==> src/rtl/fifo_umbral.sv <==
// -----------------------------------------------------------------------------
// fifo_umbral
//
// Per-lane elastic FIFO feeding the PCIe link controller. Stores DATA_WIDTH-bit
// words in a 2**ADDR_WIDTH deep register array and reports empty/full plus
// almost-empty/almost-full against thresholds programmed on umbral_LH.
//
// Ports
//   clk           : clock, all logic on rising edge
//   reset         : synchronous active-high reset (pointers, count, outputs)
//   umbral_LH     : thresholds, low half = L (almost-empty), high half = H
//   wr_en/data_in : push request and data (dropped while full)
//   rd_en         : pop request (ignored while empty)
//   data_out      : registered pop data, one cycle after rd_en
//   valid_out     : single-cycle pulse marking a new data_out word
//   empty/full    : count == 0 / count == DEPTH
//   almost_empty  : count <= L
//   almost_full   : count >= H
//   error         : sticky overflow/underflow indicator
//
// Build option
//   FIFO_ERROR_EN : when defined, error latches on wr_en while full or rd_en
//                   while empty until reset. When undefined, error is tied 0.
// -----------------------------------------------------------------------------
module fifo_umbral #(
    parameter int DATA_WIDTH   = 6,
    parameter int ADDR_WIDTH   = 3,
    parameter int UMBRALES_L_H = 8
) (
    input  logic                    clk,
    input  logic                    reset,
    input  logic [UMBRALES_L_H-1:0] umbral_LH,
    input  logic                    wr_en,
    input  logic [DATA_WIDTH-1:0]   data_in,
    input  logic                    rd_en,
    output logic [DATA_WIDTH-1:0]   data_out,
    output logic                    valid_out,
    output logic                    empty,
    output logic                    full,
    output logic                    almost_empty,
    output logic                    almost_full,
    output logic                    error
);

    localparam int DEPTH  = 1 << ADDR_WIDTH;
    localparam int CW     = ADDR_WIDTH + 1;
    localparam int HW     = UMBRALES_L_H / 2;
    // Comparison width wide enough for both count and a threshold, so a
    // threshold above DEPTH is never truncated into a false match.
    localparam int CMP_W  = (CW > HW) ? CW : HW;

    localparam logic [CW-1:0] DEPTH_C = CW'(DEPTH);

    logic [DATA_WIDTH-1:0] r_mem [DEPTH];
    logic [ADDR_WIDTH-1:0] r_wr_ptr;
    logic [ADDR_WIDTH-1:0] r_rd_ptr;
    logic [CW-1:0]         r_count;
    logic [DATA_WIDTH-1:0] r_data_out;
    logic                  r_valid_out;

    logic                  w_empty;
    logic                  w_full;
    logic                  w_push;
    logic                  w_pop;
    logic [HW-1:0]         w_umbral_L;
    logic [HW-1:0]         w_umbral_H;
    logic [CMP_W-1:0]      w_count_cmp;
    logic [CMP_W-1:0]      w_l_cmp;
    logic [CMP_W-1:0]      w_h_cmp;

    // Status flags come straight from the registered count.
    assign w_empty = (r_count == '0);
    assign w_full  = (r_count == DEPTH_C);

    // Requests are qualified by the registered flags only, so a push while
    // full is dropped even if a pop happens in the same cycle.
    assign w_push = wr_en & ~w_full;
    assign w_pop  = rd_en & ~w_empty;

    assign w_umbral_L  = umbral_LH[HW-1:0];
    assign w_umbral_H  = umbral_LH[UMBRALES_L_H-1:HW];
    assign w_count_cmp = CMP_W'(r_count);
    assign w_l_cmp     = CMP_W'(w_umbral_L);
    assign w_h_cmp     = CMP_W'(w_umbral_H);

    // Storage array: not reset, stale contents are unreachable after reset
    // because the pointers and count restart at zero.
    always_ff @(posedge clk) begin
        if (!reset && w_push) begin
            r_mem[r_wr_ptr] <= data_in;
        end
    end

    // Pointers and occupancy.
    always_ff @(posedge clk) begin
        if (reset) begin
            r_wr_ptr <= '0;
            r_rd_ptr <= '0;
            r_count  <= '0;
        end else begin
            if (w_push) begin
                r_wr_ptr <= r_wr_ptr + ADDR_WIDTH'(1);
            end
            if (w_pop) begin
                r_rd_ptr <= r_rd_ptr + ADDR_WIDTH'(1);
            end
            case ({w_push, w_pop})
                2'b10:   r_count <= r_count + CW'(1);
                2'b01:   r_count <= r_count - CW'(1);
                default: r_count <= r_count;
            endcase
        end
    end

    // Read port: data_out holds its last value when no pop occurs.
    always_ff @(posedge clk) begin
        if (reset) begin
            r_data_out  <= '0;
            r_valid_out <= 1'b0;
        end else begin
            r_valid_out <= w_pop;
            if (w_pop) begin
                r_data_out <= r_mem[r_rd_ptr];
            end
        end
    end

`ifdef FIFO_ERROR_EN
    logic r_error;

    always_ff @(posedge clk) begin
        if (reset) begin
            r_error <= 1'b0;
        end else if ((wr_en && w_full) || (rd_en && w_empty)) begin
            r_error <= 1'b1;
        end
    end

    assign error = r_error;
`else
    assign error = 1'b0;
`endif

    assign data_out     = r_data_out;
    assign valid_out    = r_valid_out;
    assign empty        = w_empty;
    assign full         = w_full;
    assign almost_empty = (w_count_cmp <= w_l_cmp);
    assign almost_full  = (w_count_cmp >= w_h_cmp);

endmodule

==> config.mk <==
export PLATFORM = ihp-sg13g2
export DESIGN_NAME = fifo_umbral
export DESIGN_NICKNAME = d
export VERILOG_FILES = /design/src/rtl/fifo_umbral.sv
export SDC_FILE = /design/constraint.sdc
export NUM_CORES = 1
export LEC_CHECK = 0
export BUFFER_PORTS_ARGS = -buffer_cell sg13g2_buf_2
export CELL_PAD_IN_SITES_DETAIL_PLACEMENT = 0
export CELL_PAD_IN_SITES_GLOBAL_PLACEMENT = 1
export CORE_UTILIZATION = 50
export CTS_CLUSTER_SIZE = 4
export DETAILED_ROUTE_END_ITERATION = 10
export HOLD_SLACK_MARGIN = 0.08
export PLACE_DENSITY = 0.78
export SLEW_MARGIN = 20
export SYNTH_ARGS = -nofsm -noshare
export SYNTH_HDL_FRONTEND = slang
export SYNTH_SLANG_ARGS = --single-unit
==> constraint.sdc <==
create_clock -name clk -period 1.2 [get_ports clk]
set_input_delay 0.18 -clock clk [delete_from_list [all_inputs] [get_ports clk]]
set_output_delay 0.18 -clock clk [all_outputs]
set_load 0.02 [all_outputs]
==> ihp-sg13g2_excerpts/config.mk <==
# Excerpt of ihp-sg13g2/config.mk
# A value set with ?= is a default, which the design's own settings replace.
export DONT_USE_CELLS += \
sg13g2_lgcp_1 \
sg13g2_sighold \
sg13g2_slgcp_1 \
sg13g2_dfrbp_2
export MIN_ROUTING_LAYER    ?= Metal2
export MAX_ROUTING_LAYER    ?= Metal5
==> ihp-sg13g2_excerpts/tech.lef <==
# Excerpt of ihp-sg13g2/lef/sg13g2_tech.lef
LAYER Metal2
  TYPE ROUTING ;
  DIRECTION VERTICAL ;
  PITCH 0.48 ;
  WIDTH 0.20 ;
END Metal2
LAYER Metal3
  TYPE ROUTING ;
  DIRECTION HORIZONTAL ;
  PITCH 0.42 ;
  WIDTH 0.20 ;
END Metal3
LAYER Metal4
  TYPE ROUTING ;
  DIRECTION VERTICAL ;
  PITCH 0.48 ;
  WIDTH 0.20 ;
END Metal4
LAYER Metal5
  TYPE ROUTING ;
  DIRECTION HORIZONTAL ;
  PITCH 0.42 ;
  WIDTH 0.20 ;
END Metal5
# Excerpt of ihp-sg13g2/lef/sg13g2_stdcell.lef
SITE CoreSite
  CLASS CORE ;
  SIZE 0.48 BY 3.78 ;
END CoreSite
==> ihp-sg13g2_excerpts/setRC.tcl <==
# Excerpt of ihp-sg13g2/setRC.tcl
# kohm/um and pF/um, for estimates until the routed wires are extracted.
set_layer_rc -layer Metal2 -resistance 2.53519E-03 -capacitance 1.69121E-04
set_layer_rc -layer Metal3 -resistance 1.54329E-03 -capacitance 1.82832E-04
set_layer_rc -layer Metal4 -resistance 6.31424E-04 -capacitance 1.66454E-04
set_layer_rc -layer Metal5 -resistance 6.84051E-04 -capacitance 8.57431E-05
set_wire_rc -signal -resistance 2.07259E-03 -capacitance 1.73072E-04
set_wire_rc -clock -resistance 2.48603E-03 -capacitance 1.44812E-04
==> ihp-sg13g2_excerpts/cells.lib <==
/* Parts of the Liberty data used for synthesis and timing (excerpt, values as in the source).
   Cells: for some kinds of gate, the type with the most instances after synthesis of run 1. Some
   cells of the worst setup path after synthesis of run 1 are included. Delay tables are given for
   some arcs of that path, cut to the rows and columns near its slews and loads. Where several
   tables fit an arc's edges, the slowest sets its delay; tables that set no delay on this path are
   left out. Everything else is left out. */
/* ihp-sg13g2/lib/sg13g2_stdcell_typ_1p20V_25C.lib */
library (sg13g2_stdcell_typ_1p20V_25C) {
  delay_model : table_lookup;
  capacitive_load_unit (1,pf);
  leakage_power_unit : "1pW";
  time_unit : "1ns";
  voltage_unit : "1V";
  input_threshold_pct_fall : 50;
  input_threshold_pct_rise : 50;
  nom_temperature : 25;
  nom_voltage : 1.2;
  output_threshold_pct_fall : 50;
  output_threshold_pct_rise : 50;
  slew_lower_threshold_pct_fall : 20;
  slew_lower_threshold_pct_rise : 20;
  slew_upper_threshold_pct_fall : 80;
  slew_upper_threshold_pct_rise : 80;
  operating_conditions (sg13g2_stdcell_typ_1p20V_25C) {
    process : 1;
    temperature : 25;
    voltage : 1.2;
  }
  lu_table_template (TIMING_DELAY_7x7ds1) {
    variable_1 : input_net_transition;
    variable_2 : total_output_net_capacitance;
  }
  cell (sg13g2_a21oi_1) {
    area : 9.072;
    cell_leakage_power : 114.477;
    pin (Y) {
      direction : "output";
      function : "!((A1*A2)+B1)";
      timing () {
        related_pin : "B1";
        timing_sense : negative_unate;
        timing_type : combinational;
        when : "(A1 * !A2)";
        cell_fall (TIMING_DELAY_7x7ds1) {
          index_1 ("0.0186, 0.0966");
          index_2 ("0.001, 0.0234");
          values ( \
            "0.0222611, 0.0743531", \
            "0.0440485, 0.120523" \
          );
        }
      }
    }
    pin (A1) {
      direction : "input";
      capacitance : 0.00301392;
      rise_capacitance : 0.00298592;
      fall_capacitance : 0.00304192;
    }
    pin (A2) {
      direction : "input";
      capacitance : 0.00304949;
      rise_capacitance : 0.00309582;
      fall_capacitance : 0.00300316;
    }
    pin (B1) {
      direction : "input";
      capacitance : 0.00287829;
      rise_capacitance : 0.0029488;
      fall_capacitance : 0.00280779;
    }
  }
  cell (sg13g2_buf_4) {
    area : 14.5152;
    pin (X) {
      direction : "output";
      function : "A";
      timing () {
        related_pin : "A";
        timing_sense : positive_unate;
        timing_type : combinational;
        cell_fall (TIMING_DELAY_7x7ds1) {
          index_1 ("0.0186, 0.0966");
          index_2 ("0.001, 0.0936, 0.156");
          values ( \
            "0.0624446, 0.126646, 0.162059", \
            "0.0998451, 0.165055, 0.200625" \
          );
        }
      }
    }
    pin (A) {
      direction : "input";
      capacitance : 0.00370215;
      rise_capacitance : 0.0038592;
      fall_capacitance : 0.00354511;
    }
  }
  cell (sg13g2_dfrbpq_1) {
    area : 48.9888;
    cell_leakage_power : 510.516;
    pin (Q) {
      direction : "output";
      function : "IQ";
      timing () {
        related_pin : "CLK";
        timing_sense : non_unate;
        timing_type : rising_edge;
        cell_fall (TIMING_DELAY_7x7ds1) {
          index_1 ("0.0186, 0.0966, 0.174");
          index_2 ("0.001, 0.0234");
          values ( \
            "0.154285, 0.209118", \
            "0.191894, 0.246853", \
            "0.217177, 0.272107" \
          );
        }
      }
    }
    pin (CLK) {
      direction : "input";
      capacitance : 0.00276968;
      rise_capacitance : 0.00296935;
      fall_capacitance : 0.00253673;
    }
    pin (D) {
      direction : "input";
      capacitance : 0.00141962;
      rise_capacitance : 0.00140953;
      fall_capacitance : 0.00142972;
    }
    pin (RESET_B) {
      direction : "input";
      capacitance : 0.00508666;
      rise_capacitance : 0.00509659;
      fall_capacitance : 0.00507838;
    }
    ff (IQ,IQN) {
      clear : "RESET_B'";
      clocked_on : "CLK";
      next_state : "D";
    }
  }
  cell (sg13g2_inv_2) {
    area : 7.2576;
    pin (Y) {
      direction : "output";
      function : "!(A)";
      timing () {
        related_pin : "A";
        timing_sense : negative_unate;
        timing_type : combinational;
        cell_rise (TIMING_DELAY_7x7ds1) {
          index_1 ("0.0186, 0.0966");
          index_2 ("0.001, 0.0468, 0.078");
          values ( \
            "0.0178818, 0.0843021, 0.127549", \
            "0.0336635, 0.126716, 0.171697" \
          );
        }
      }
    }
    pin (A) {
      direction : "input";
      capacitance : 0.00567488;
      rise_capacitance : 0.0057764;
      fall_capacitance : 0.00557335;
    }
  }
  cell (sg13g2_mux2_1) {
    area : 18.144;
    cell_leakage_power : 246.339;
    pin (X) {
      direction : "output";
      function : "(!S*A0)+(S*A1)";
    }
    pin (A0) {
      direction : "input";
      capacitance : 0.00278055;
      rise_capacitance : 0.00282301;
      fall_capacitance : 0.00273808;
    }
    pin (A1) {
      direction : "input";
      capacitance : 0.00288461;
      rise_capacitance : 0.0029269;
      fall_capacitance : 0.00284232;
    }
    pin (S) {
      direction : "input";
      capacitance : 0.00505031;
      rise_capacitance : 0.00509659;
      fall_capacitance : 0.00500403;
    }
  }
  cell (sg13g2_nor2_2) {
    area : 10.8864;
    pin (Y) {
      direction : "output";
      function : "!(A+B)";
      timing () {
        related_pin : "B";
        timing_sense : negative_unate;
        timing_type : combinational;
        cell_fall (TIMING_DELAY_7x7ds1) {
          index_1 ("0.0186, 0.0966, 0.174");
          index_2 ("0.001, 0.0234");
          values ( \
            "0.0197571, 0.0476104", \
            "0.0386333, 0.0870498", \
            "0.0485818, 0.112864" \
          );
        }
      }
    }
    pin (A) {
      direction : "input";
      capacitance : 0.00580332;
      rise_capacitance : 0.0057576;
      fall_capacitance : 0.00584904;
    }
    pin (B) {
      direction : "input";
      capacitance : 0.00560432;
      rise_capacitance : 0.00575112;
      fall_capacitance : 0.00545751;
    }
  }
  cell (sg13g2_o21ai_1) {
    area : 9.072;
    cell_leakage_power : 126.64;
    pin (Y) {
      direction : "output";
      function : "!((A1+A2)*B1)";
      timing () {
        related_pin : "A2";
        timing_sense : negative_unate;
        timing_type : combinational;
        cell_rise (TIMING_DELAY_7x7ds1) {
          index_1 ("0.0186, 0.0966, 0.174");
          index_2 ("0.001, 0.0234");
          values ( \
            "0.0584838, 0.216364", \
            "0.0878974, 0.251992", \
            "0.108542, 0.286795" \
          );
        }
      }
    }
    pin (A1) {
      direction : "input";
      capacitance : 0.00337155;
      rise_capacitance : 0.00346418;
      fall_capacitance : 0.00327892;
    }
    pin (A2) {
      direction : "input";
      capacitance : 0.0033406;
      rise_capacitance : 0.00352754;
      fall_capacitance : 0.00315366;
    }
    pin (B1) {
      direction : "input";
      capacitance : 0.00320963;
      rise_capacitance : 0.00329962;
      fall_capacitance : 0.00311964;
    }
  }
  cell (sg13g2_or4_1) {
    area : 14.5152;
    pin (X) {
      direction : "output";
      function : "(A+B+C+D)";
      timing () {
        related_pin : "C";
        timing_sense : positive_unate;
        timing_type : combinational;
        cell_fall (TIMING_DELAY_7x7ds1) {
          index_1 ("0.0186, 0.0966, 0.174");
          index_2 ("0.001, 0.0234, 0.039");
          values ( \
            "0.166238, 0.252877, 0.294672", \
            "0.191865, 0.279143, 0.320768", \
            "0.213231, 0.301363, 0.343039" \
          );
        }
      }
    }
    pin (A) {
      direction : "input";
      capacitance : 0.00258785;
      rise_capacitance : 0.00260102;
      fall_capacitance : 0.00257468;
    }
    pin (B) {
      direction : "input";
      capacitance : 0.00249715;
      rise_capacitance : 0.00253225;
      fall_capacitance : 0.00246206;
    }
    pin (C) {
      direction : "input";
      capacitance : 0.00246439;
      rise_capacitance : 0.00251537;
      fall_capacitance : 0.00241342;
    }
    pin (D) {
      direction : "input";
      capacitance : 0.00238229;
      rise_capacitance : 0.00248657;
      fall_capacitance : 0.00227801;
    }
  }
}
# After elaboration in Yosys (flattened, before gate mapping)
# Memory sizes are Yosys's and may differ from the RTL's. A register that Yosys moved wholly into a read port is not among the register bits.
# Cells that the tools add are included.
# classes
addsub,4
order_cmp,2
n_eq_ne,3
muxes,3
bitwise_logic,4
n_reduce_logical,4
# op_table
op,n
4-bit case mux with 2 select lines,1
3-bit by 1-bit adder with 3-bit output (second input constant),2
4-bit by 1-bit adder with 4-bit output (second input constant),1
4-bit equality test (second input constant),1
4-bit greater-or-equal comparator,1
4-bit less-or-equal comparator,1
4-bit logical NOT,1
4-bit by 1-bit subtractor with 4-bit output (second input constant),1
1-bit AND,2
2-bit by 1-bit equality test with 1-bit output (second input constant),1
2-bit equality test (second input constant),1
1-bit two-way mux,2
1-bit inverter,2
2-bit nonzero test,1
1-bit logical AND,1
1-bit logical NOT,1
# word_totals
register_bits,11
mem_bits_rw,48
input_bits,18
out_inout_bits,12
elab_cells,25
mem_count,1
# mem_list
memory,words,width,read_ports,rd_clocked_by_memory_dff,wr,line_no,rtl
r_mem,8,6,1,1,1,54,logic [DATA_WIDTH-1:0] r_mem [DEPTH];

# Logic depth before layout (Yosys ltp)
# Gate-level depths: netlist of run 1.
# logic_depth
word_depth,6
mapped_depth,7
mapped_depth_nobuf,5

# Worst setup path after synthesis of run 1
# No wires, ideal clock.
# synth_timing
kind,register to register
start,reg r_count[3]
end,"reg r_data_out[0] (netlist: data_out[0]), read port of r_mem"
arrival_time_ns,0.813
path_slack_ns,0.264
stages_incl_launch_ff,8
period_less_slack_ns,0.936
path_cell_list,dfrbpq_1 -> buf_8 -> or4_1 -> inv_2 -> nor2_2 -> buf_4 -> o21ai_1 -> a21oi_1
# synth_between
elab_chain_len,3
# synth_lines
element,line_no,rtl
"start, declared",57,logic [CW-1:0] r_count;
"start signal, assigned",108,2'b10: r_count <= r_count + CW'(1);
"start signal, assigned",109,2'b01: r_count <= r_count - CW'(1);
"start signal, assigned",110,default: r_count <= r_count;
4-bit logical NOT,72,assign w_empty = (r_count == '0);
named net empty,38,"output logic empty,"
1-bit inverter,78,assign w_pop = rd_en & ~w_empty;
1-bit AND,78,
"end, declared",58,logic [DATA_WIDTH-1:0] r_data_out;
# The timed path passes the listed nets, and every way through them passes these cells.
# A chain may end at the register's enable or synchronous reset.

# Worst setup path after layout of run 1
# layout_timing
start,reg r_count[1]
end,out almost_full
# layout_between
elab_chain_len,1
# layout_lines
element,line_no,rtl
4-bit greater-or-equal comparator,149,assign almost_full = (w_count_cmp >= w_h_cmp);
"end, declared",41,"output logic almost_full,"
# Every way passes these cells.

# Cells and area after synthesis of run 1, for the excerpt's cell types
# synth_cell_usage
lib_cell,n,area_um2
dfrbpq_1,65,3184.3
mux2_1,50,907.2
a21oi_1,16,145.2
o21ai_1,15,136.1
buf_4,3,43.5
or4_1,1,14.5
nor2_2,1,10.9
inv_2,1,7.3
types not in the excerpt (26),101,1393.3
total,253,5842.2

# Cell delays on the worst setup path before layout of run 1
# No wires, ideal clock.
# synth_path_start
kind,register to register
launch_clk_at_ns,0.0000
# synth_path_arcs
lib_cell,arc,edge_in_out,input_slew_ns,fanout,load_pF,arc_delay_ns,t_out_ns
dfrbpq_1,CLK to Q,rise to fall,0.0000,1,0.0084,0.1635,0.1635
buf_8,A to X,fall to fall,0.0358,8,0.0314,0.0820,0.2454
or4_1,C to X,fall to fall,0.0278,4,0.0142,0.2202,0.4657
inv_2,A to Y,fall to rise,0.0777,2,0.0258,0.0766,0.5423
nor2_2,B to Y,rise to fall,0.0678,4,0.0149,0.0570,0.5993
buf_4,A to X,fall to fall,0.0444,10,0.0309,0.0956,0.6950
o21ai_1,A2 to Y,fall to rise,0.0388,1,0.0030,0.0800,0.7750
a21oi_1,B1 to Y,rise to fall,0.0705,1,0.0014,0.0381,0.8130
# synth_capture
arrival_time_ns,0.8130
t_required_ns,1.0767
path_slack_ns,0.2636

==> results of run 1 <==
placed cells by master, fill, tap and decap left out, types with 2 or more instances in the layout:
cell type / Yosys / layout
a221oi_1: 2 / 2
and3_1: 2 / 2
inv_2: 1 / 3
nand3b_1: 5 / 5
xnor2_1: 5 / 5
buf_8: 4 / 20
tiehi: 1 / 65
xor2_1: 2 / 2
nor2b_1: 11 / 10
nand2_2: 4 / 4
buf_1: 5 / 16
mux4_1: 12 / 12
inv_1: 6 / 19
dfrbpq_2: 0 / 3
or3_1: 2 / 2
mux2_1: 50 / 50
a21oi_2: 2 / 2
nand2b_1: 6 / 6
a21o_1: 2 / 2
nand3_1: 2 / 2
dfrbpq_1: 65 / 62
nor2_1: 12 / 12
buf_2: 5 / 31
buf_4: 3 / 4
a21oi_1: 16 / 16
nand2_1: 2 / 2
o21ai_1: 15 / 15
a22oi_1: 4 / 4
metal layers:
| metal | up-vias | GRT usage | part of all wire |
|---|---|---|---|
| Metal2 | 947 | 0.158 | 0.52 |
| Metal5 | - | 0 | 0 |
| Metal1 | 1158 | - | - |
| Metal4 | 0 | 0 | 0.0072 |
| Metal3 | 21 | 0.113 | 0.47 |
critical path, stage by stage, from the launching register on:
cell,delay [ps]
dfrbpq_2,200
buf_8,80
nor2b_2,80
o21ai_1,90
o21ai_1,60
a21o_1,130
buf_8,80
state kept, by name, summed over array words and instances, names as in the netlist:
register,count
r_count,4
r_rd_ptr,3
valid_out,1
r_mem,48
r_wr_ptr,3
data_out,6
where the power goes:
part           total [mW]  switching, mW  internal [mW]
logic               0.737          0.304          0.433
registers            3.42          0.101           3.32
clock network        1.67          0.634           1.04
total                5.84           1.04           4.80
Yosys cell counts, types with 2 or more instances:
master and n:
and3_1 2, dfrbpq_1 65, a22oi_1 4, xnor2_1 5, o21ai_1 15, a21oi_1 16, inv_1 6, buf_2 5
a21o_1 2, nand3b_1 5, buf_8 4, nor2_1 12, nand2_2 4, buf_1 5, or3_1 2, a221oi_1 2
nand2b_1 6, xor2_1 2, nand2_1 2, nand3_1 2, mux2_1 50, a21oi_2 2, nor2b_1 11, mux4_1 12
buf_4 3
logic make-up (layout without fill, tap and decap cells):
kind of cell / count (synthesis) / count (layout) / share of synthesized area
AO/OA/AOI/OAI: 41 / 41 / 0.0699
XOR/XNOR: 7 / 7 / 0.0174
buffers and inverters: 24 / 94 / 0.0444
flip-flops: 65 / 65 / 0.545
multiplexers: 62 / 62 / 0.234
other: 2 / 66 / 0.00248
AND/OR/NAND/NOR: 52 / 52 / 0.0873
worst paths after layout:
kind	to	slack, ps	cells past startpoint
setup reg to reg	r_mem[5][0]$_DFFE_PP_	80	5
setup / recovery	almost_full	-20	6
hold / removal	r_mem[0][5]$_DFFE_PP_	100	2
hold reg to reg	r_mem[7][0]$_DFFE_PP_	320	1
what timing repair did:
item,in CTS,in global routing
pin swaps,2,3
hold buffers,1,0
endpoints found under the hold margin,3,0
gates resized for setup,11,1
setup buffers,5,3
endpoints found under the setup margin,4,19
layout make-up:
class,instances,area (sq um),share of cell area
clock inverters,15,81.6,0.0115
inverters,7,43.5,0.00611
tie cells,66,479,0.0672
flip-flops and latches,65,3190,0.448
repair buffers,55,552,0.0774
multi-input cells,162,2390,0.335
clock buffers,17,392,0.0550
==> metrics.md, run 1 <==
| Metric | Value |
|---|---|
| Status | finished with violations |
| Failing checks | fanout limit, setup timing |
| Initial antenna violation count | 0 |
| DRC | 0 |
| Die W | roughly 140 microns |
| Post-DRT Antenna Nets | 0 |
| Gr ovfl total | 0 |
| Max Slew Vio Count | 0 |
| WS Path Type | register to output pin |
| GRT Total Usage | 0.0665 |
| Max cap viols | 0 |
| Fmax | 819 MHz |
| Final WL | between 9000 and 10000 microns |
| First-pass GRT wire length | ~15000 microns |
| Hold WS | approximately 100 ps |
| Sequential element share of the synthesized area | 0.545 |
| CP required | about 1000 ps |
| Placed inst area | 0.00650 sq mm |
| Initial Util | 0.513 |
| Hold Crit Start | data_in[5] |
| Syn Area/Cell | around 23 sq um |
| Nets | just under 400 |
| H-tree depth | 4 |
| Synth Cell Area | 0.00584 sq mm |
| Core area | approximately 0.011 sq mm |
| Chip height | 143 microns |
| Crit start category | register |
| Clock Tree Root | buf_4 |
| Power, Total | around 5.8 mW |
| Setup Viol. Count Final | 2 |
| DP Worst Slack | 36.1 ps |
| Final TNS setup | -23.9 ps |
| Worst min path class | input pin to register |
| Rows | 28 |
| Port bufs | 28 |
| Worst-Margin Slew | between 200 and 300 ps |
| GPL Wtd Cong | ~0.46 |
| Worst slew margin | 0.891 |
| Clock sink total | 65 |
| Clock buffer depth | 2 |
| Metal2 wire length | approximately 4800 microns |
| RSZ-0062 raised after global routing | yes |
| Syn Inst Count | between 200 and 300 |
| Top FF cell, synth | dfrbpq_1 |
| CTS tree | done |
| Die area | approximately 0.020 sq mm |
| VDD IR-drop max | 0.00605 V |
| Final min period | 1220 ps |
| Worst-Skew Late Latency | approximately 330 ps |
| Final cell utilization of the core | 0.626 |
| HPWL after DPL | roughly 6900 microns |
| Final setup margin | -20.6 ps |
| Crit-path max FO | 4 |
| Fin crit share | 1.02 |
| Via density | ~5.5 |
| Layout fillers | ~560 |
| # IOs | 30 |
| Hold Fails Final Rpt | 0 |
| Clock skew | roughly 2.5 ps |
| Share of layout cells above drive strength 1 | 0.181 |
| Number of library cell types mapped by synthesis | 34 |
| Final cell count without fillers | approximately 390 |
| Critical path origin | r_count[1]$_SDFFE_PP0P_ |
| Cell Pwr Density | 819 mW/mm^2 |
| Crit path DAT | between 1000 and 1500 ps |
| Tapcell count | 0 |
| CP endpoint kind | output pin |
| Metal4 wire len | between 60 and 70 microns |
| Drt pass-1 iters | 4 |
| Critical R2R Launch | r_count[1]$_SDFFE_PP0P_ |
| Vias in the first global route | 2276 |
| Initial drt markers | 85 |
| Synthesized flop and latch total | 65 |
| Max-fanout violation count | 1 |
| WL per Instance | 23.9 microns |
| Synth top area cells | dfrbpq_1, mux2_1, mux4_1 |
| Metal3 wire len | around 4400 microns |
| N_diodes | 0 |
| Inst Count DP | approximately 350 |
| Area leader, netlist | dfrbpq_1 |
| YS warnings | 1 |
| Routed vias | approximately 2100 |
| CTS buffer count | 17 |
| Largest net degree at the start of global routing | 17 |
| P_leak | 309 nW |
| Clk slew on worst S/H paths | around 30 ps |
| Synth-to-layout area growth | 22.0% |
| Yosys top cell area share | 0.545 |
| Design area | between 0.007 and 0.008 sq mm |
Power figures use the tool's default switching activity.
==> run 2: changes to the inputs <==
Settings changed: PLACE_DENSITY 0.78 to unset, PLACE_DENSITY_LB_ADDON set to 0.1.
==> run 2 against run 1 <==
The flow still finishes with violations (fanout limit, setup timing). Critical path depth did not move. Hold slack improved by 1.2 ps. Critical path type unchanged. Utilization grew 0.45 points.
==> metrics.md, run 2 (synthesized netlist as in run 1, its figures left out) <==
| Metric | Value |
|---|---|
| Inst Count DP | 347 (was 346) |
| Min-Delay Path Depth | 2 (unchanged) |
| Worst Reg-to-Reg Cells | 6 (was 5) |
| Crit-path max FO | 4 (unchanged) |
| Core area | 0.0114 sq mm (unchanged) |
| Gate power share | 0.131 (was 0.126) |
| P_leak | 307 nW (was 309 nW) |
| Worst-Skew Late Latency | 330 ps (about the same) |
| Crit path DAT | 1040 ps (about the same) |
| Die area | 0.0205 sq mm (unchanged) |
| Final WL | 9220 microns (was 9250 microns) |
| Routed vias | 2127 (was 2126) |
| H-tree depth | 4 (unchanged) |
| Switching portion of total power | 0.177 (was 0.178) |
| Chip height | 143 microns (unchanged) |
| Synth-to-layout area growth | 22.8% (was 22.0%) |
| Drt pass-1 iters | 4 (unchanged) |
| Status | finished with violations (unchanged) |
| Critical R2R Launch | r_count[0]$_SDFFE_PP0P_ (was r_count[1]$_SDFFE_PP0P_) |
| CTS tree | done (unchanged) |
| Clock Power Share | 0.284 (was 0.287) |
| Initial Util | 0.513 (unchanged) |
| DRC | 0 (unchanged) |
| # IOs | 30 (unchanged) |
| Clock skew | 2.91 ps (was 2.53 ps) |
| Initial antenna violation count | 0 (unchanged) |
| Largest register FFs | 48 (unchanged) |
| Max cap viols | 0 (unchanged) |
| Final setup margin | -21.5 ps (was -20.6 ps) |
| Crit start category | register (unchanged) |
| GPL Wtd Cong | 0.454 (was 0.463) |
| VDD IR-drop max | 0.00827 V (was 0.00605 V) |
| Initial drt markers | 121 (was 85) |
| Clock sink total | 65 (unchanged) |
| Fin crit share | 1.02 (about the same) |
| N_diodes | 0 (unchanged) |
| Max Slew Vio Count | 0 (unchanged) |
| CP required | 1020 ps (about the same) |
| WL per Instance | 23.7 microns (was 23.9 microns) |
| CP endpoint kind | output pin (unchanged) |
| Worst-Margin Slew | 216 ps (was 273 ps) |
| WS Path Type | register to output pin (unchanged) |
| Hold Fails Final Rpt | 0 (unchanged) |
| Gr ovfl total | 0 (unchanged) |
| Most frequent cells in the layout | tiehi, dfrbpq_1, mux2_1, buf_2, buf_8 (unchanged) |
| Final cell count without fillers | 389 (was 387) |
| Switching power | 1.04 mW (about the same) |
| Max-fanout violation count | 1 (unchanged) |
| Critical path origin | r_count[1]$_SDFFE_PP0P_ (unchanged) |
| Metal4 wire len | 103 microns (was 67 microns) |
| CTS buffer count | 17 (unchanged) |
| Commonest non-fill, non-tap cell in the layout | tiehi (unchanged) |
| Tapcell count | 0 (unchanged) |
| Clock buffer depth | 2 (unchanged) |
| Metal3 wire len | 4290 microns (was 4390 microns) |
| Worst slew margin | 0.914 (was 0.891) |
| Design area | 0.00718 sq mm (was 0.00713 sq mm) |
| Largest Register | r_mem (unchanged) |
| Failing checks | fanout limit, setup timing (unchanged) |
| Cell Pwr Density | 816 mW/mm^2 (was 819 mW/mm^2) |
| Largest net degree at the start of global routing | 17 (unchanged) |
| Via density | 5.47 (was 5.49) |
| Fmax | 819 MHz (about the same) |
| Share of layout cells above drive strength 1 | 0.195 (was 0.181) |
| Metal2 wire length | 4830 microns (was 4790 microns) |
| Clk slew on worst S/H paths | 30 ps (about the same) |
| Rows | 28 (unchanged) |
| Hold Crit Start | data_in[3] (was data_in[5]) |
| Worst min path class | input pin to register (unchanged) |
| HPWL after DPL | 6750 microns (was 6880 microns) |
| Placed inst area | 0.00652 sq mm (was 0.00650 sq mm) |
| Die W | 143 microns (unchanged) |
| Layout fillers | 564 (was 562) |
| Nets | 394 (was 392) |
| Clock Tree Root | buf_4 (unchanged) |
| RSZ-0062 raised after global routing | yes (unchanged) |
| GRT Total Usage | 0.0660 (was 0.0665) |
| Design internal power | 4.82 mW (was 4.80 mW) |
| Final min period | 1220 ps (about the same) |
| Seq pwr share | 0.585 (was 0.587) |
| Setup Viol. Count Final | 1 (was 2) |
| First-pass GRT wire length | 14700 microns (about the same) |
| Port bufs | 28 (unchanged) |
| Vias in the first global route | 2278 (was 2276) |
| Post-DRT Antenna Nets | 0 (unchanged) |
run 2: routing by layer:
layer / vias to the layer above / part of all wire / GRT usage
Metal5: - / 0 / 0
Metal4: 0 / 0.011 / 0
Metal3: 20 / 0.47 / 0.108
Metal2: 943 / 0.52 / 0.162
Metal1: 1164 / - / -
run 2: timing repair:
action                                 CTS  global route
resized for setup                        9            10
setup buffers                            7             2
hold buffers                             1             0
endpoints found under the hold margin    4             0
pin swaps                                5             4
setup endpoints to repair                4            36
run 2: per-stage QoR:
stage	hold slack (ps)	setup slack (ps)	TNS, ps	total power [mW]	utilization
final	105	-21.5	-21.5	5.85	0.631
after detailed placement	310	82.4	0	4.16	0.573
after CTS	87.0	-28.8	-30.9	5.87	0.625
after floorplan	299	264	0	3.98	-
after global placement	308	91.2	0	4.16	0.573
after global routing	88.6	-87.9	-203	6.09	0.631
run 2: layout make-up:
cell class / instances / area (sq um) / share of cell area
inverters: 7 / 41.7 / 0.00582
flip-flops and latches: 65 / 3190 / 0.445
repair buffers: 57 / 597 / 0.0832
clock buffers: 17 / 392 / 0.0546
clock inverters: 15 / 81.6 / 0.0114
multi-input cells: 162 / 2390 / 0.334
tie cells: 66 / 479 / 0.0668
run 2: path summary, 6_finish.rpt:
check                                        endpoint  slack [ps]
worst max-delay path                      almost_full         -20
worst min-delay path            r_mem[7][3]$_DFFE_PP_         100
worst min register to register  r_mem[6][4]$_DFFE_PP_         320
worst max register to register  r_mem[3][5]$_DFFE_PP_          60
run 2: critical path, cell delays in order, from the launching register on:
cell	delay (ps)
dfrbpq_2	200
buf_8	80
nor2b_1	70
o21ai_1	100
o21ai_1	60
a21o_1	140
buf_8	80
run 2: power groups by stage:
stage | sequential [mW] | clock [mW] | combinational (mW)
6_report | 3.42 | 1.66 | 0.769
5_1_grt | 3.45 | 1.80 | 0.838
4_1_cts | 3.42 | 1.70 | 0.750
3_5_place_dp | 3.45 | 0 | 0.711
3_3_place_gp | 3.45 | 0 | 0.705
2_1_floorplan | 3.43 | 0 | 0.544
==> run 3: changes to the inputs <==
--- a/config.mk
+++ b/config.mk
@@ -10,2 +10,3 @@
 export CELL_PAD_IN_SITES_GLOBAL_PLACEMENT = 1
+export CORE_MARGIN = 20
 export CORE_UTILIZATION = 50
--- a/constraint.sdc
+++ b/constraint.sdc
@@ -3,2 +3,2 @@
 set_output_delay 0.18 -clock clk [all_outputs]
-set_load 0.02 [all_outputs]
+set_load 0.05 [all_outputs]
==> run 3 against run 2 <==
The flow finishes with violations (fanout limit). Utilization rose by 1.5 points. Flip-flop and latch count unchanged. Power rose by 0.50%. Via count fell by 3.1%.
==> metrics.md, run 3 (synthesized netlist as in run 1, its figures left out) <==
| Metric | Value |
|---|---|
| Max Slew Vio Count | 0 (unchanged) |
| Worst min path class | input pin to register (unchanged) |
| Crit-path max cell delay | 220 ps (was 200 ps) |
| Hold Fails Final Rpt | 0 (unchanged) |
| Clock buffer depth | 2 (unchanged) |
| GRT Total Usage | 0.0590 (was 0.0660) |
| CP bufs+invs | 3 (was 2) |
| R2R Setup Slk | 120 ps (was 60 ps) |
| Cell Pwr Density | 830 mW/mm^2 (was 816 mW/mm^2) |
| Share of layout cells above drive strength 1 | 0.179 (was 0.195) |
| H-tree depth | 4 (unchanged) |
| Placed inst area | 0.00648 sq mm (was 0.00652 sq mm) |
| Initial drt markers | 64 (was 121) |
| GPL Wtd Cong | 0.487 (was 0.454) |
| Fin crit share | 0.979 (was 1.02) |
| Status | finished with violations (unchanged) |
| Failing checks | fanout limit (was fanout limit, setup timing) |
| Most frequent cells in the layout | tiehi, dfrbpq_1, mux2_1, buf_2, buf_8 (unchanged) |
| Crit path DAT | 1000 ps (was 1040 ps) |
| Final min period | 1180 ps (was 1220 ps) |
| Crit-path max FO | 6 (was 4) |
| Design area | 0.00709 sq mm (was 0.00718 sq mm) |
| Layout fillers | 547 (was 564) |
| Clock skew | 8.50 ps (was 2.91 ps) |
| Clk slew on worst S/H paths | 30 ps (about the same) |
| HPWL after DPL | 6700 microns (was 6750 microns) |
| CP cell instances | buf_8, or4_1, inv_2, buf_8 (was buf_8, nor2b_1, o21ai_1, o21ai_1, a21o_1, buf_8) |
| Final cell count without fillers | 380 (was 389) |
| Switching portion of total power | 0.185 (was 0.177) |
| Routed vias | 2062 (was 2127) |
| Clock Tree Root | buf_4 (unchanged) |
| Die area | 0.0219 sq mm (was 0.0205 sq mm) |
| First-pass GRT wire length | 14000 microns (was 14700 microns) |
| Gate power share | 0.130 (was 0.131) |
| Inst Count DP | 344 (was 347) |
| Nets | 385 (was 394) |
| Crit start category | register (unchanged) |
| VDD IR-drop max | 0.00637 V (was 0.00827 V) |
| Synth-to-layout area growth | 21.3% (was 22.8%) |
| RSZ-0062 raised after global routing | yes (unchanged) |
| Commonest non-fill, non-tap cell in the layout | tiehi (unchanged) |
| Largest register FFs | 48 (unchanged) |
| Design internal power | 4.79 mW (was 4.82 mW) |
| DRC | 0 (unchanged) |
| Initial Util | 0.532 (was 0.513) |
| Metal3 wire len | 4440 microns (was 4290 microns) |
| Max-fanout violation count | 1 (unchanged) |
| Max cap viols | 0 (unchanged) |
| Multi-input gate area | 0.00239 sq mm (about the same) |
| CP endpoint kind | output pin (unchanged) |
| Setup Viol. Count Final | 0 (was 1) |
| Via density | 5.43 (was 5.47) |
| Metal4 wire len | 34 microns (was 103 microns) |
| Worst-Margin Slew | 351 ps (was 216 ps) |
| WS Path Type | register to output pin (unchanged) |
| Largest net degree at the start of global routing | 17 (unchanged) |
| CTS buffer count | 17 (unchanged) |
| Register area | 0.00319 sq mm (unchanged) |
| Vias in the first global route | 2234 (was 2278) |
| Final WL | 8960 microns (was 9220 microns) |
| Clock sink total | 65 (unchanged) |
| Critical path's top delay family | buffers and inverters (was compound AO/OA/AOI/OAI gates) |
| Drt pass-1 iters | 4 (unchanged) |
| N_diodes | 0 (unchanged) |
| Hold WS | 93.7 ps (was 105 ps) |
| Clock Power Share | 0.287 (was 0.284) |
| CTS tree | done (unchanged) |
| Port bufs | 28 (unchanged) |
| WL per Instance | 23.6 microns (was 23.7 microns) |
| Metal2 wire length | 4480 microns (was 4830 microns) |
| Worst slew margin | 0.860 (was 0.914) |
| Gr ovfl total | 0 (unchanged) |
| Largest Register | r_mem (unchanged) |
| Core area | 0.0110 sq mm (was 0.0114 sq mm) |
| CP required | 1020 ps (about the same) |
| Tapcell count | 0 (unchanged) |
| Fmax | 851 MHz (was 819 MHz) |
| Initial antenna violation count | 0 (unchanged) |
| Die W | 148 microns (was 143 microns) |
| # IOs | 30 (unchanged) |
| Final cell utilization of the core | 0.646 (was 0.631) |
| Critical-path top delay cell | or4_1 (was dfrbpq_2) |
| Rows | 27 (was 28) |
| Worst-Skew Late Latency | 340 ps (was 330 ps) |
| Post-DRT Antenna Nets | 0 (unchanged) |
| P_leak | 284 nW (was 307 nW) |
| Chip height | 148 microns (was 143 microns) |
| Seq pwr share | 0.583 (was 0.585) |
| Switching power | 1.09 mW (was 1.04 mW) |
| Critical path's most frequent cell | buf_8 |
run 3: changes by cell type in the layout (fill, tap and decap cells not counted), sizes merged:
cell,change
buf,-9
run 3: final cells by class:
type                    count  area share
clock buffers              17      0.0553
clock inverters            15      0.0115
inverters                   7     0.00665
multi-input cells         162       0.337
flip-flops and latches     65       0.450
tie cells                  66      0.0676
repair buffers             48      0.0719
run 3: worst paths after layout:
path              cells after the start               endpoint                    start
setup reg to reg                      4  r_mem[5][5]$_DFFE_PP_  r_count[1]$_SDFFE_PP0P_
hold reg to reg                       1  r_mem[1][5]$_DFFE_PP_    r_mem[1][5]$_DFFE_PP_
setup / recovery                      4                  empty  r_count[2]$_SDFFE_PP0P_
hold / removal                        2  r_mem[0][3]$_DFFE_PP_               data_in[3]
run 3: repair_timing:
item,in CTS,in global routing
pin swaps,2,5
setup buffers,2,1
setup endpoints to repair,4,10
resized for setup,13,5
hold buffers,1,0
hold endpoints to repair,1,0
run 3: through the flow:
stage               setup WS (ps)  TNS, ps  power [mW]
floorplan                     102        0        4.02
global placement             90.4        0        4.18
detailed placement           63.4        0        4.19
CTS                          5.13        0        5.91
global route                -52.7     -169        6.08
finish                       24.7        0        5.88
run 3: power groups by stage:
| stage | Combinational [mW] | Clock (mW) | Sequential, mW |
|---|---|---|---|
| 2_1_floorplan | 0.558 | 0 | 3.46 |
| 3_3_place_gp | 0.729 | 0 | 3.45 |
| 3_5_place_dp | 0.735 | 0 | 3.46 |
| 4_1_cts | 0.765 | 1.72 | 3.43 |
| 5_1_grt | 0.829 | 1.80 | 3.45 |
| 6_report | 0.765 | 1.69 | 3.43 |
run 3: layer usage:
metal | vias up | part of all wire | track usage
Metal5 | - | 0 | 0
Metal4 | 0 | 0.0038 | 0
Metal3 | 6 | 0.50 | 0.104
Metal2 | 904 | 0.50 | 0.136
Metal1 | 1152 | - | -
